## src/rtl/mem_fill_responder_if.sv

```systemverilog
// Fill-protocol bundle between the cache controller (master) and the memory responder (slave).
// MEM_PARITY_EN adds a registered even-parity bit alongside data.
interface mem_fill_responder_if #(
  parameter int ADDR_W = 8,
  parameter int DATA_W = 8,
  parameter int IDX_W  = 2
);
  logic              miss;
  logic [ADDR_W-1:0] addr;
  logic              we;
  logic [DATA_W-1:0] data;
  logic [IDX_W-1:0]  word_idx;
  logic              done;
  logic              busy;
  logic [3:0]        state;
`ifdef MEM_PARITY_EN
  logic              parity;
`endif

  modport master (
    output miss, addr,
    input  we, data, word_idx, done, busy, state
`ifdef MEM_PARITY_EN
    , input parity
`endif
  );

  modport slave (
    input  miss, addr,
    output we, data, word_idx, done, busy, state
`ifdef MEM_PARITY_EN
    , output parity
`endif
  );
endinterface

```

## src/rtl/mem_fill_responder.sv

```systemverilog
// Memory side of the cache-miss line fill: LATENCY wait cycles, BURST_LEN words, then a done pulse.
// No backpressure; miss is ignored while busy except in DONE. MEM_PARITY_EN adds the parity output.
module mem_fill_responder #(
  parameter int          ADDR_W    = 8,
  parameter int          DATA_W    = 8,
  parameter int          LATENCY   = 4,
  parameter int          BURST_LEN = 4,
  parameter int unsigned SEED      = 32'hA5
) (
  input logic                 clk,
  input logic                 rst,
  mem_fill_responder_if.slave bus
);

  localparam int IDX_W = $clog2(BURST_LEN);
  localparam int CNT_W = (LATENCY > 1) ? $clog2(LATENCY) : 1;
  localparam logic [IDX_W-1:0]  LAST_IDX  = IDX_W'(BURST_LEN - 1);
  localparam logic [ADDR_W-1:0] LINE_MASK = ADDR_W'(BURST_LEN - 1);
  localparam logic [DATA_W-1:0] SEED_D    = DATA_W'(SEED);
  localparam logic [CNT_W-1:0]  CNT_LOAD  = CNT_W'(LATENCY - 1);

  typedef enum logic [3:0] {
    S_IDLE  = 4'b0001,
    S_WAIT  = 4'b0010,
    S_BURST = 4'b0100,
    S_DONE  = 4'b1000
  } state_e;

  state_e            state_q, state_d;
  logic [CNT_W-1:0]  cnt_q, cnt_d;
  logic [ADDR_W-1:0] base_q, base_d;
  logic              we_q, we_d;
  logic              done_q, done_d;
  logic              busy_q, busy_d;
  logic [DATA_W-1:0] data_q, data_d;
  logic [IDX_W-1:0]  idx_q, idx_d;

  // Low bits of base are clear, so base+i stays inside the line.
  function automatic logic [DATA_W-1:0] pattern(input logic [ADDR_W-1:0] b,
                                                input logic [IDX_W-1:0]  i);
    logic [ADDR_W-1:0] a;
    a = b + ADDR_W'(i);
    return DATA_W'(a) ^ SEED_D;
  endfunction

  always_comb begin
    state_d = state_q;
    cnt_d   = cnt_q;
    base_d  = base_q;
    we_d    = 1'b0;
    done_d  = 1'b0;
    data_d  = data_q;
    idx_d   = idx_q;
    unique case (state_q)
      S_IDLE: begin
        if (bus.miss) begin
          base_d  = bus.addr & ~LINE_MASK;
          cnt_d   = CNT_LOAD;
          state_d = S_WAIT;
        end
      end
      S_WAIT: begin
        if (cnt_q == '0) begin
          state_d = S_BURST;
          idx_d   = '0;
          data_d  = pattern(base_q, '0);
          we_d    = 1'b1;
        end else begin
          cnt_d = cnt_q - CNT_W'(1);
        end
      end
      S_BURST: begin
        if (idx_q == LAST_IDX) begin
          state_d = S_DONE;
          done_d  = 1'b1;
        end else begin
          idx_d  = idx_q + IDX_W'(1);
          data_d = pattern(base_q, idx_q + IDX_W'(1));
          we_d   = 1'b1;
        end
      end
      S_DONE: begin
        if (bus.miss) begin
          base_d  = bus.addr & ~LINE_MASK;
          cnt_d   = CNT_LOAD;
          state_d = S_WAIT;
        end else begin
          state_d = S_IDLE;
        end
      end
      default: state_d = S_IDLE;
    endcase
    busy_d = (state_d != S_IDLE);
  end

  always_ff @(posedge clk) begin
    if (rst) begin
      state_q <= S_IDLE;
      cnt_q   <= '0;
      base_q  <= '0;
      we_q    <= 1'b0;
      done_q  <= 1'b0;
      busy_q  <= 1'b0;
      data_q  <= '0;
      idx_q   <= '0;
    end else begin
      state_q <= state_d;
      cnt_q   <= cnt_d;
      base_q  <= base_d;
      we_q    <= we_d;
      done_q  <= done_d;
      busy_q  <= busy_d;
      data_q  <= data_d;
      idx_q   <= idx_d;
    end
  end

  assign bus.we       = we_q;
  assign bus.data     = data_q;
  assign bus.word_idx = idx_q;
  assign bus.done     = done_q;
  assign bus.busy     = busy_q;
  assign bus.state    = state_q;

`ifdef MEM_PARITY_EN
  logic parity_q;

  always_ff @(posedge clk) begin
    if (rst) parity_q <= 1'b0;
    else     parity_q <= ^data_d;
  end

  assign bus.parity = parity_q;
`endif

endmodule

```

## src/flat_wrapper.sv

```systemverilog
// flat-port wrapper written by rule: the top's interface ports become plain ports
module mem_fill_responder_flat 
#(
  parameter int          ADDR_W    = 8,
  parameter int          DATA_W    = 8,
  parameter int          LATENCY   = 4,
  parameter int          BURST_LEN = 4,
  parameter int unsigned SEED      = 32'hA5
)
  (clk, rst, bus_miss, bus_addr, bus_we, bus_data, bus_word_idx, bus_done, bus_busy, bus_state);
  mem_fill_responder_if #(.ADDR_W(ADDR_W), .DATA_W(DATA_W), .IDX_W(2)) bus_i ();
  input logic clk;
  input logic rst;
  input wire logic [$bits(bus_i.miss)-1:0] bus_miss;
  input wire logic [$bits(bus_i.addr)-1:0] bus_addr;
  output wire logic [$bits(bus_i.we)-1:0] bus_we;
  output wire logic [$bits(bus_i.data)-1:0] bus_data;
  output wire logic [$bits(bus_i.word_idx)-1:0] bus_word_idx;
  output wire logic [$bits(bus_i.done)-1:0] bus_done;
  output wire logic [$bits(bus_i.busy)-1:0] bus_busy;
  output wire logic [$bits(bus_i.state)-1:0] bus_state;
  assign bus_i.miss = bus_miss;
  assign bus_i.addr = bus_addr;
  assign bus_we = bus_i.we;
  assign bus_data = bus_i.data;
  assign bus_word_idx = bus_i.word_idx;
  assign bus_done = bus_i.done;
  assign bus_busy = bus_i.busy;
  assign bus_state = bus_i.state;
  mem_fill_responder #(.ADDR_W(ADDR_W), .DATA_W(DATA_W), .LATENCY(LATENCY), .BURST_LEN(BURST_LEN), .SEED(SEED)) u_core (.clk(clk), .rst(rst), .bus(bus_i));
endmodule
```

## config.mk

```make
export PLATFORM = asap7
export DESIGN_NAME = mem_fill_responder_flat
export DESIGN_NICKNAME = d
export VERILOG_FILES = /design/src/rtl/mem_fill_responder_if.sv /design/src/rtl/mem_fill_responder.sv /design/src/flat_wrapper.sv
export SDC_FILE = /design/constraint.sdc
export NUM_CORES = 1
export LEC_CHECK = 0
export BUFFER_PORTS_ARGS = -buffer_cell BUFx4_ASAP7_75t_R
export CORE_MARGIN = 2
export CORE_UTILIZATION = 45
export CORNER = TC
export DETAILED_ROUTE_END_ITERATION = 16
export PLACE_DENSITY = 0.77
export SETUP_SLACK_MARGIN = 30.0
export SYNTH_ARGS = -nofsm -noshare
export SYNTH_HDL_FRONTEND = slang
export SYNTH_SLANG_ARGS = --single-unit
```

## constraint.sdc

```tcl
# times in ps, capacitances in fF
create_clock -name clk -period 350 [get_ports clk]
set_clock_uncertainty 10 [all_clocks]
set_input_delay 17.5 -clock clk [delete_from_list [all_inputs] [get_ports clk]]
set_output_delay 17.5 -clock clk [all_outputs]
set_load 0.5 [all_outputs]
```

==> impl_results.md, run 1 <==
* Ys Warns at 1
* Final #Nets at 150
* Crit path capture type: flip-flop
* Layout area overhead at 30.2%
* Mapped Area at 14.2 um^2
* Worst slack, placed at 94.5 ps
* Commonest non-fill, non-tap cell in the layout: BUFx4
* Total track usage at 0.0376
* HP Class: input pin to flip-flop
* Syn Area/Cell at 0.135 um^2
* Power Density at 7890 nW/um^2
* Syn Nets at 116
* Crit-path slowest cell: DFFHQNx1
* CTS sink cnt at 24
* CP peak stage delay at 77 ps
* Core Region at 30.0 um^2
* Via-per-instance ratio at 5.67
* TritonRoute pass-1 iters at 4
* Critical Path Source Type: flip-flop
* Hold slack final at 1.90 ps
* M2 WL at 93 um
* Critical path, cell by cell: AND3x1 -> NAND2x1 -> OA211x2 -> NOR2x1
* M4 wire length at 19 um
* Final Max Tran Viols at 0
* Routed WL per cell at 1.54 um
* Critical path class: flip-flop to flip-flop
* Flops & latches, synth at 24
* Layout fillers at 161
* Top cells by area, synth: DFFHQNx1, OA211x2, AO21x1
* Horiz. Die Dim at 9.61 um
* Num CTS Buffers at 3
* CTS tree: done
* Fin cells at 178
* Rows at 20
* Vias in the first global route at 1001
* Post-DP HPWL at 207 um
* Critical Path RT at 377 ps
* Slew @ Worst Pin at 117 ps
* Initial DRC Count at 11
* Setup_tns at 0 ps
* Max-cap viol count at 0
* Kind of cell adding the most delay to the critical path: simple AND/OR/NAND/NOR gates
* Most frequent cells in the layout: BUFx4, DFFHQNx1, INVx1
* Final period util at 0.742
* Post_cts resized at 0
* Starting Density at 0.472
* LEAKAGE at 17.9 nW
* Post-CTS setup buffers at 0
* Fin. Hold Viols at 0
* Placed Instances at 166
* Synth Instances at 105
* First-pass GRT wire length at 440 um
* Post-synth top area share at 0.493
* Final setup viols at 0
* Area of the multi-input gates at 5.96 um^2
* Vias after detailed routing at 1009
* CTS HTree Levels at 1
* Gr ovfl total at 0
* Die H at 9.61 um
* Unrepaired setup endpoints after global routing: no
* Run status: complete, no violations
* Clock buffer depth at 2
* Synth area leader: DFFHQNx1
* Rel. slew slack at 0.634
* Layout cell share with drive strength beyond 1 at 0.486
* Die Area at 92.4 um^2
* Worst vdd ir at 4.32 mV
* Residual DRC at 0
* Clk Latency, worst-skew pair at 49 ps
* Ports at 28
* Largest net degree at the start of global routing at 21
* GP Congestion at 0.477
* Register Area at 7.00 um^2
* Finished Core Util at 0.615
* Critical Path AT at 286 ps
* Reg clk slew, reported paths at 42 ps
* Final WS setup at 90.4 ps
* Top Metal Used: M5
* # diodes at 0
* CTS root buffer: BUFx2
* IO Port Bufs at 25
* Crit Path Max Fanout at 12
* Antenna viol nets, final at 0
* Cell variety after synth at 24
* Post-CTS Hold Buffers at 8
* Tmin final at 260 ps
* M3 wire length at 141 um
* Routed wire length at 274 um
* Seq/Total Area, Yosys at 0.493
* Fmax at 3850 MHz
* Critical path buffers and inverters at 0
==> sequential cells by signal (all words and copies together) (netlist names) <==
| register | count |
|---|---|
| u_core.base_q | 6 |
| u_core.bus.busy | 1 |
| u_core.bus.data | 8 |
| u_core.bus.done | 1 |
| u_core.bus.state | 4 |
| u_core.bus.we | 1 |
| u_core.bus.word_idx | 1 |
| u_core.cnt_q | 2 |
==> cells in the mapped netlist (all sizes together) <==
master  number
OAI22        1
OR2          2
NOR2         3
NAND2        8
AND5         1
INV         20
OAI21        1
AND4         3
AND2         4
OA21         2
XOR2         1
DFFHQN      24
BUF          4
AOI221       1
AND3         3
AO21         9
OR3          2
OA211       14
OR4          2
==> metrics by stage <==
stage	area, um^2	power [W]
after floorplan	14.2	0.000107
after global placement	17.6	0.000112
after detailed placement	17.6	0.000113
after CTS	18.5	0.000146
after global routing	18.5	0.000150
final	18.5	0.000146
==> cells by family (layout without fill, tap and decap cells) <==
logic type / after synthesis / after routing / share of synthesized area
xor+xnor: 1 / 1 / 0.0113
simple gates: 28 / 28 / 0.191
compound gates: 28 / 28 / 0.218
flops: 24 / 24 / 0.493
buf+inv: 24 / 57 / 0.0863
==> final timing paths <==
path / end / cells after the start / slack (ps) / from
worst min register to register: u_core.cnt_q[1] / 1 / 55 / u_core.cnt_q[1]
worst min-delay path: u_core.bus.state[0] / 3 / 2 / rst
worst max-delay path: u_core.cnt_q[0] / 4 / 90 / u_core.bus.state[2]
worst max register to register: u_core.cnt_q[0] / 4 / 90 / u_core.bus.state[2]
==> worst reg2reg max path, stage by stage, from the launching register on <==
cell      delay, ps
DFFHQNx1         77
AND3x1           46
NAND2x1          44
OA211x2          57
NOR2x1           12
==> final cells by class <==
class / instances / share of cell area
repair buffers: 33 / 0.170
flip-flops and latches: 24 / 0.379
multi-input cells: 57 / 0.323
well taps: 40 / 0.0631
clock inverters: 1 / 0.00395
clock buffers: 3 / 0.0118
inverters: 20 / 0.0497
==> report_power, final <==
part / leakage, nW / switching [W] / internal (W)
Clock: 0.281 / 0.0000251 / 0.0000102
Sequential: 5.33 / 0.00000304 / 0.0000859
Combinational: 12.3 / 0.00000905 / 0.0000125
Total: 17.9 / 0.0000372 / 0.000109
==> layer usage <==
metal	up-vias	GRT usage
M7	-	0
M6	0	0
M5	0	0.0196
M4	20	0.0180
M3	39	0.0788
M2	531	0.0669
M1	419	-
No activity file was read; power rests on OpenSTA's default activity.
==> inputs of run 2 (changes only) <==
--- a/config.mk
+++ b/config.mk
@@ -10,7 +10,7 @@
 export CORE_UTILIZATION = 45
 export CORNER = TC
 export DETAILED_ROUTE_END_ITERATION = 16
-export PLACE_DENSITY = 0.77
+export PLACE_DENSITY = 0.8
 export SETUP_SLACK_MARGIN = 30.0
 export SYNTH_ARGS = -nofsm -noshare
 export SYNTH_HDL_FRONTEND = slang
==> constraint.sdc (replaced) <==
# times in ps, capacitances in fF
create_clock -name clk -period 220 [get_ports clk]
set_clock_uncertainty 10 [all_clocks]
set_input_delay 11 -clock clk [delete_from_list [all_inputs] [get_ports clk]]
set_output_delay 11 -clock clk [all_outputs]
set_load 0.5 [all_outputs]
==> impl_results.md, run 2 (synthesis results as in run 1) <==
* Run status: finished, violations left
* Violated checks: setup timing
* Rel. slew slack at 0.618
* Finished Core Util at 0.742
* Die Area at 92.4 um^2
* Fin cells at 212
* Fmax at 4220 MHz
* Post-DP HPWL at 226 um
* LEAKAGE at 25.6 nW
* Final setup viols at 21
* Critical path, cell by cell: BUFx3 -> XOR2x2 -> NAND2x2 -> OA211x2 -> NOR2x1
* Worst Setup SP: u_core.bus.state[3]
* Ports at 28
* Horiz. Die Dim at 9.61 um
* Critical path class: flip-flop to flip-flop
* Vias after detailed routing at 1180
* Power Density at 11200 nW/um^2
* Residual DRC at 0
* Crit path capture type: flip-flop
* First-pass GRT wire length at 515 um
* Layout cell share with drive strength beyond 1 at 0.616
* CP peak stage delay at 73 ps
* Critical path buffers and inverters at 1
* Max FFs per register at 8
* # diodes at 0
* Critical Path Source Type: flip-flop
* Commonest non-fill, non-tap cell in the layout: DFFHQNx1
* Kind of cell adding the most delay to the critical path: flip-flops
* Area of the multi-input gates at 6.17 um^2
* Num CTS Buffers at 3
* Critical Path Stages at 5
* Routed WL per cell at 1.58 um
* Max-cap viol count at 0
* Slew @ Worst Pin at 122 ps
* Gr ovfl total at 0
* TritonRoute pass-1 iters at 4
* CTS sink cnt at 24
* Final WS setup at -16.7 ps
* Reg clk slew, reported paths at 44 ps
* Clk Latency, worst-skew pair at 50 ps
* Rows at 20
* Worst vdd ir at 8.02 mV
* Unrepaired setup endpoints after global routing: yes
* Layout area overhead at 57.1%
* Clock buffer depth at 2
* Placed Instances at 182
* Total power at 0.000249 W
* Total track usage at 0.0442
* Crit Path Max Fanout at 7
* Worst-case reg-to-reg path depth at 5
* Core Region at 30.0 um^2
* CTS root buffer: BUFx2
* Starting Density at 0.472
* Crit Reg-Reg Endpoint: u_core.cnt_q[0]
* Initial DRC Count at 16
* Final #Nets at 184
* Register Area at 7.00 um^2
* Crit-path slowest cell: DFFHQNx1
* HP Class: input pin to flip-flop
* Largest net degree at the start of global routing at 21
* CTS tree: done
* Antenna viol nets, final at 0
* IO Port Bufs at 25
* Final Max Tran Viols at 0
* Vias in the first global route at 1129
* Final period util at 1.08
* FF-to-FF Start: u_core.bus.state[3]
* GP Congestion at 0.517
* Critical Path RT at 248 ps
* Via-per-instance ratio at 5.57
* Layout fillers at 141
* Critical Path AT at 264 ps
* Die H at 9.61 um
* Most frequent cells in the layout: DFFHQNx1, BUFx3, BUFx2, BUFx4
* CTS HTree Levels at 1
* CP endpoint: u_core.cnt_q[0]
* Tmin final at 237 ps
* Fin. Hold Viols at 0
* Reg2Reg Setup Slack at -17 ps
* Routed wire length at 336 um
==> run 2: through the flow <==
stage	setup slack [ps]	hold WS, ps	setup TNS [ps]	area, um^2
after global routing	-21.8	10.9	-294	22.3
after detailed placement	-14.3	25.4	-111	19.1
after CTS	-13.2	0.0673	-150	21.8
after floorplan	-9.44	-3.67	-66.1	14.3
after global placement	-9.55	25.8	-70.3	19.1
final	-16.7	10.5	-202	22.3
==> run 2: how the worst min path moves through the flow <==
stage	start	endpoint	slack (ps)	cells after the start
floorplan	rst	u_core.bus.word_idx[0]	-4	1
global placement	rst	u_core.bus.word_idx[0]	26	2
detailed placement	rst	u_core.bus.word_idx[0]	25	2
CTS	bus_addr[4]	u_core.base_q[4]	0.07	3
global route	rst	u_core.bus.word_idx[0]	11	5
finish	rst	u_core.bus.word_idx[0]	11	5
==> run 2: worst reg2reg max path: cells and delay by family, from the launching register on <==
| kind | cells | stage delay, ps |
|---|---|---|
| flops | 1 | 73 |
| compound gates | 1 | 44 |
| xor+xnor | 1 | 38 |
| simple gates | 2 | 29 |
| buf+inv | 1 | 29 |
==> run 2: cell type report <==
type / count / share of cell area
Sequential cell: 24 / 0.314
Timing Repair Buffer: 66 / 0.298
Multi-Input combinational cell: 58 / 0.277
Tap cell: 40 / 0.0523
Inverter: 20 / 0.0464
Clock buffer: 3 / 0.00981
Clock inverter: 1 / 0.00327
==> run 2: where the power goes <==
group	switching, W	internal (W)	leakage [nW]
combinational	0.0000195	0.0000314	20.0
clock	0.0000417	0.0000162	0.281
sequential	0.00000396	0.000137	5.33
==> run 2: what timing repair did <==
item                                   CTS  global route
hold buffers                            11             4
cloned                                   1             0
setup endpoints to repair               31            31
gates resized for setup                 23             4
setup buffers                            9             1
pin swaps                                6             3
endpoints found under the hold margin   10             4
==> run 2: routing by layer <==
metal / vias to the layer above / wire length [um] / track usage
M7: - / 0 / 0
M6: 0 / 0 / 0
M5: 0 / 10 / 0.0155
M4: 14 / 36 / 0.0270
M3: 67 / 173 / 0.0903
M2: 611 / 115 / 0.0827
M1: 488 / - / -
==> inputs of run 3 (changes only) <==
--- a/config.mk
+++ b/config.mk
@@ -6,6 +6,7 @@
 export NUM_CORES = 1
 export LEC_CHECK = 0
 export BUFFER_PORTS_ARGS = -buffer_cell BUFx4_ASAP7_75t_R
+export CORE_ASPECT_RATIO = 1.2
 export CORE_MARGIN = 2
 export CORE_UTILIZATION = 45
 export CORNER = TC
==> impl_results.md, run 3 (synthesis results as in run 1) <==
* M4 wire length at 26 um
* Final #Nets at 181
* CTS HTree Levels at 1
* Rows at 22
* Max FFs per register at 8
* Largest net degree at the start of global routing at 21
* LEAKAGE at 24.6 nW
* Routed WL per cell at 1.57 um
* Finished Core Util at 0.735
* Critical path class: flip-flop to flip-flop
* Critical Path AT at 276 ps
* Die Area at 92.6 um^2
* Worst slack, placed at -15.9 ps
* M3 wire length at 165 um
* Final WS setup at -13.8 ps
* Rel. slew slack at 0.612
* Residual DRC at 0
* Num CTS Buffers at 3
* Clock buffer depth at 2
* First-pass GRT wire length at 520 um
* Reg clk slew, reported paths at 43 ps
* GP Congestion at 0.520
* GRT M4 Usage at 0.0201
* Fin cells at 213
* Max-cap viol count at 0
* TritonRoute pass-1 iters at 4
* Violated checks: setup timing
* M2 WL at 124 um
* Most frequent cells in the layout: DFFHQNx1, BUFx4, BUFx3
* Starting Density at 0.476
* GR Layer Usage M2 at 0.0855
* Slew @ Worst Pin at 124 ps
* Fmax at 4280 MHz
* Fin. Hold Viols at 0
* Unrepaired setup endpoints after global routing: yes
* Layout cell share with drive strength beyond 1 at 0.609
* Commonest non-fill, non-tap cell in the layout: DFFHQNx1
* Horiz. Die Dim at 9.13 um
* IO Port Bufs at 25
* Tmin final at 234 ps
* Antenna viol nets, final at 0
* Final period util at 1.06
* CTS sink cnt at 24
* Grt peak-use layer: M3
* Run status: finished, violations left
* Power Density at 11200 nW/um^2
* Die H at 10.2 um
* Post-DP HPWL at 233 um
* Placed Instances at 186
* Clk Latency, worst-skew pair at 50 ps
* Initial DRC Count at 20
* M3 Resource Use GR at 0.0859
* Crit Path Max Fanout at 6
* Worst vdd ir at 6.03 mV
* Vias after detailed routing at 1172
* Critical Path Source Type: flip-flop
* CTS root buffer: BUFx2
* Vias in the first global route at 1132
* Final setup viols at 19
* Ports at 28
* Routed wire length at 334 um
* Gr ovfl total at 0
* Via-per-instance ratio at 5.50
* Total track usage at 0.0436
* Total power at 0.000245 W
* Crit path capture type: flip-flop
* Final Max Tran Viols at 0
* # diodes at 0
* Critical Path RT at 262 ps
* Hold slack final at 10.1 ps
* CTS tree: done
* HP Class: input pin to flip-flop
* Layout area overhead at 54.6%
* Core Region at 29.8 um^2
==> run 3: critical path, cell delays in order, from the launching register on <==
cell,delay [ps]
DFFHQNx1,73
NAND2x2,16
OR4x2,55
BUFx6f,26
AO21x1,20
OA211x2,35
==> run 3: per-stage QoR <==
stage | area (um^2) | TNS, ps
floorplan | 14.3 | -66.1
global placement | 19.2 | -71.9
detailed placement | 19.2 | -122
CTS | 21.4 | -155
global route | 21.9 | -254
finish | 21.9 | -191
==> run 3: final cells by class <==
cell class              count  area (um^2)
flip-flops and latches     24         7.00
clock buffers               3        0.219
fillers                   153         7.90
inverters                  20         1.02
multi-input cells          58         6.18
repair buffers             63         6.15
well taps                  44         1.28
clock inverters             1       0.0729
==> run 3: worst paths after layout <==
check	start	slack, ps	cells past startpoint	endpoint
worst max-delay path	u_core.bus.state[0]	-14	5	u_core.bus.data[7]
worst min-delay path	rst	10	5	u_core.bus.word_idx[0]
worst max register to register	u_core.bus.state[0]	-14	5	u_core.bus.data[7]
worst min register to register	u_core.cnt_q[1]	64	2	u_core.cnt_q[1]
==> run 3: per-layer routing <==
| metal | up-vias | share of wire |
|---|---|---|
| M1 | 482 | - |
| M2 | 616 | 0.37 |
| M3 | 59 | 0.49 |
| M4 | 15 | 0.078 |
| M5 | 0 | 0.054 |
| M6 | 0 | 0 |
| M7 | - | 0 |
==> run 3: timing repair <==
| item | CTS | global route |
|---|---|---|
| hold endpoints to repair | 10 | 5 |
| setup endpoints to repair | 30 | 31 |
| resized for setup | 20 | 4 |
| pin swaps | 7 | 3 |
| setup buffers | 7 | 0 |
| gates cloned | 1 | 0 |
| hold buffers | 10 | 5 |
==> run 3: power by group <==
part	leakage, nW	switching [W]	internal (W)
registers	5.33	0.00000367	0.000137
clock network	0.281	0.0000408	0.0000161
logic	19.0	0.0000189	0.0000291
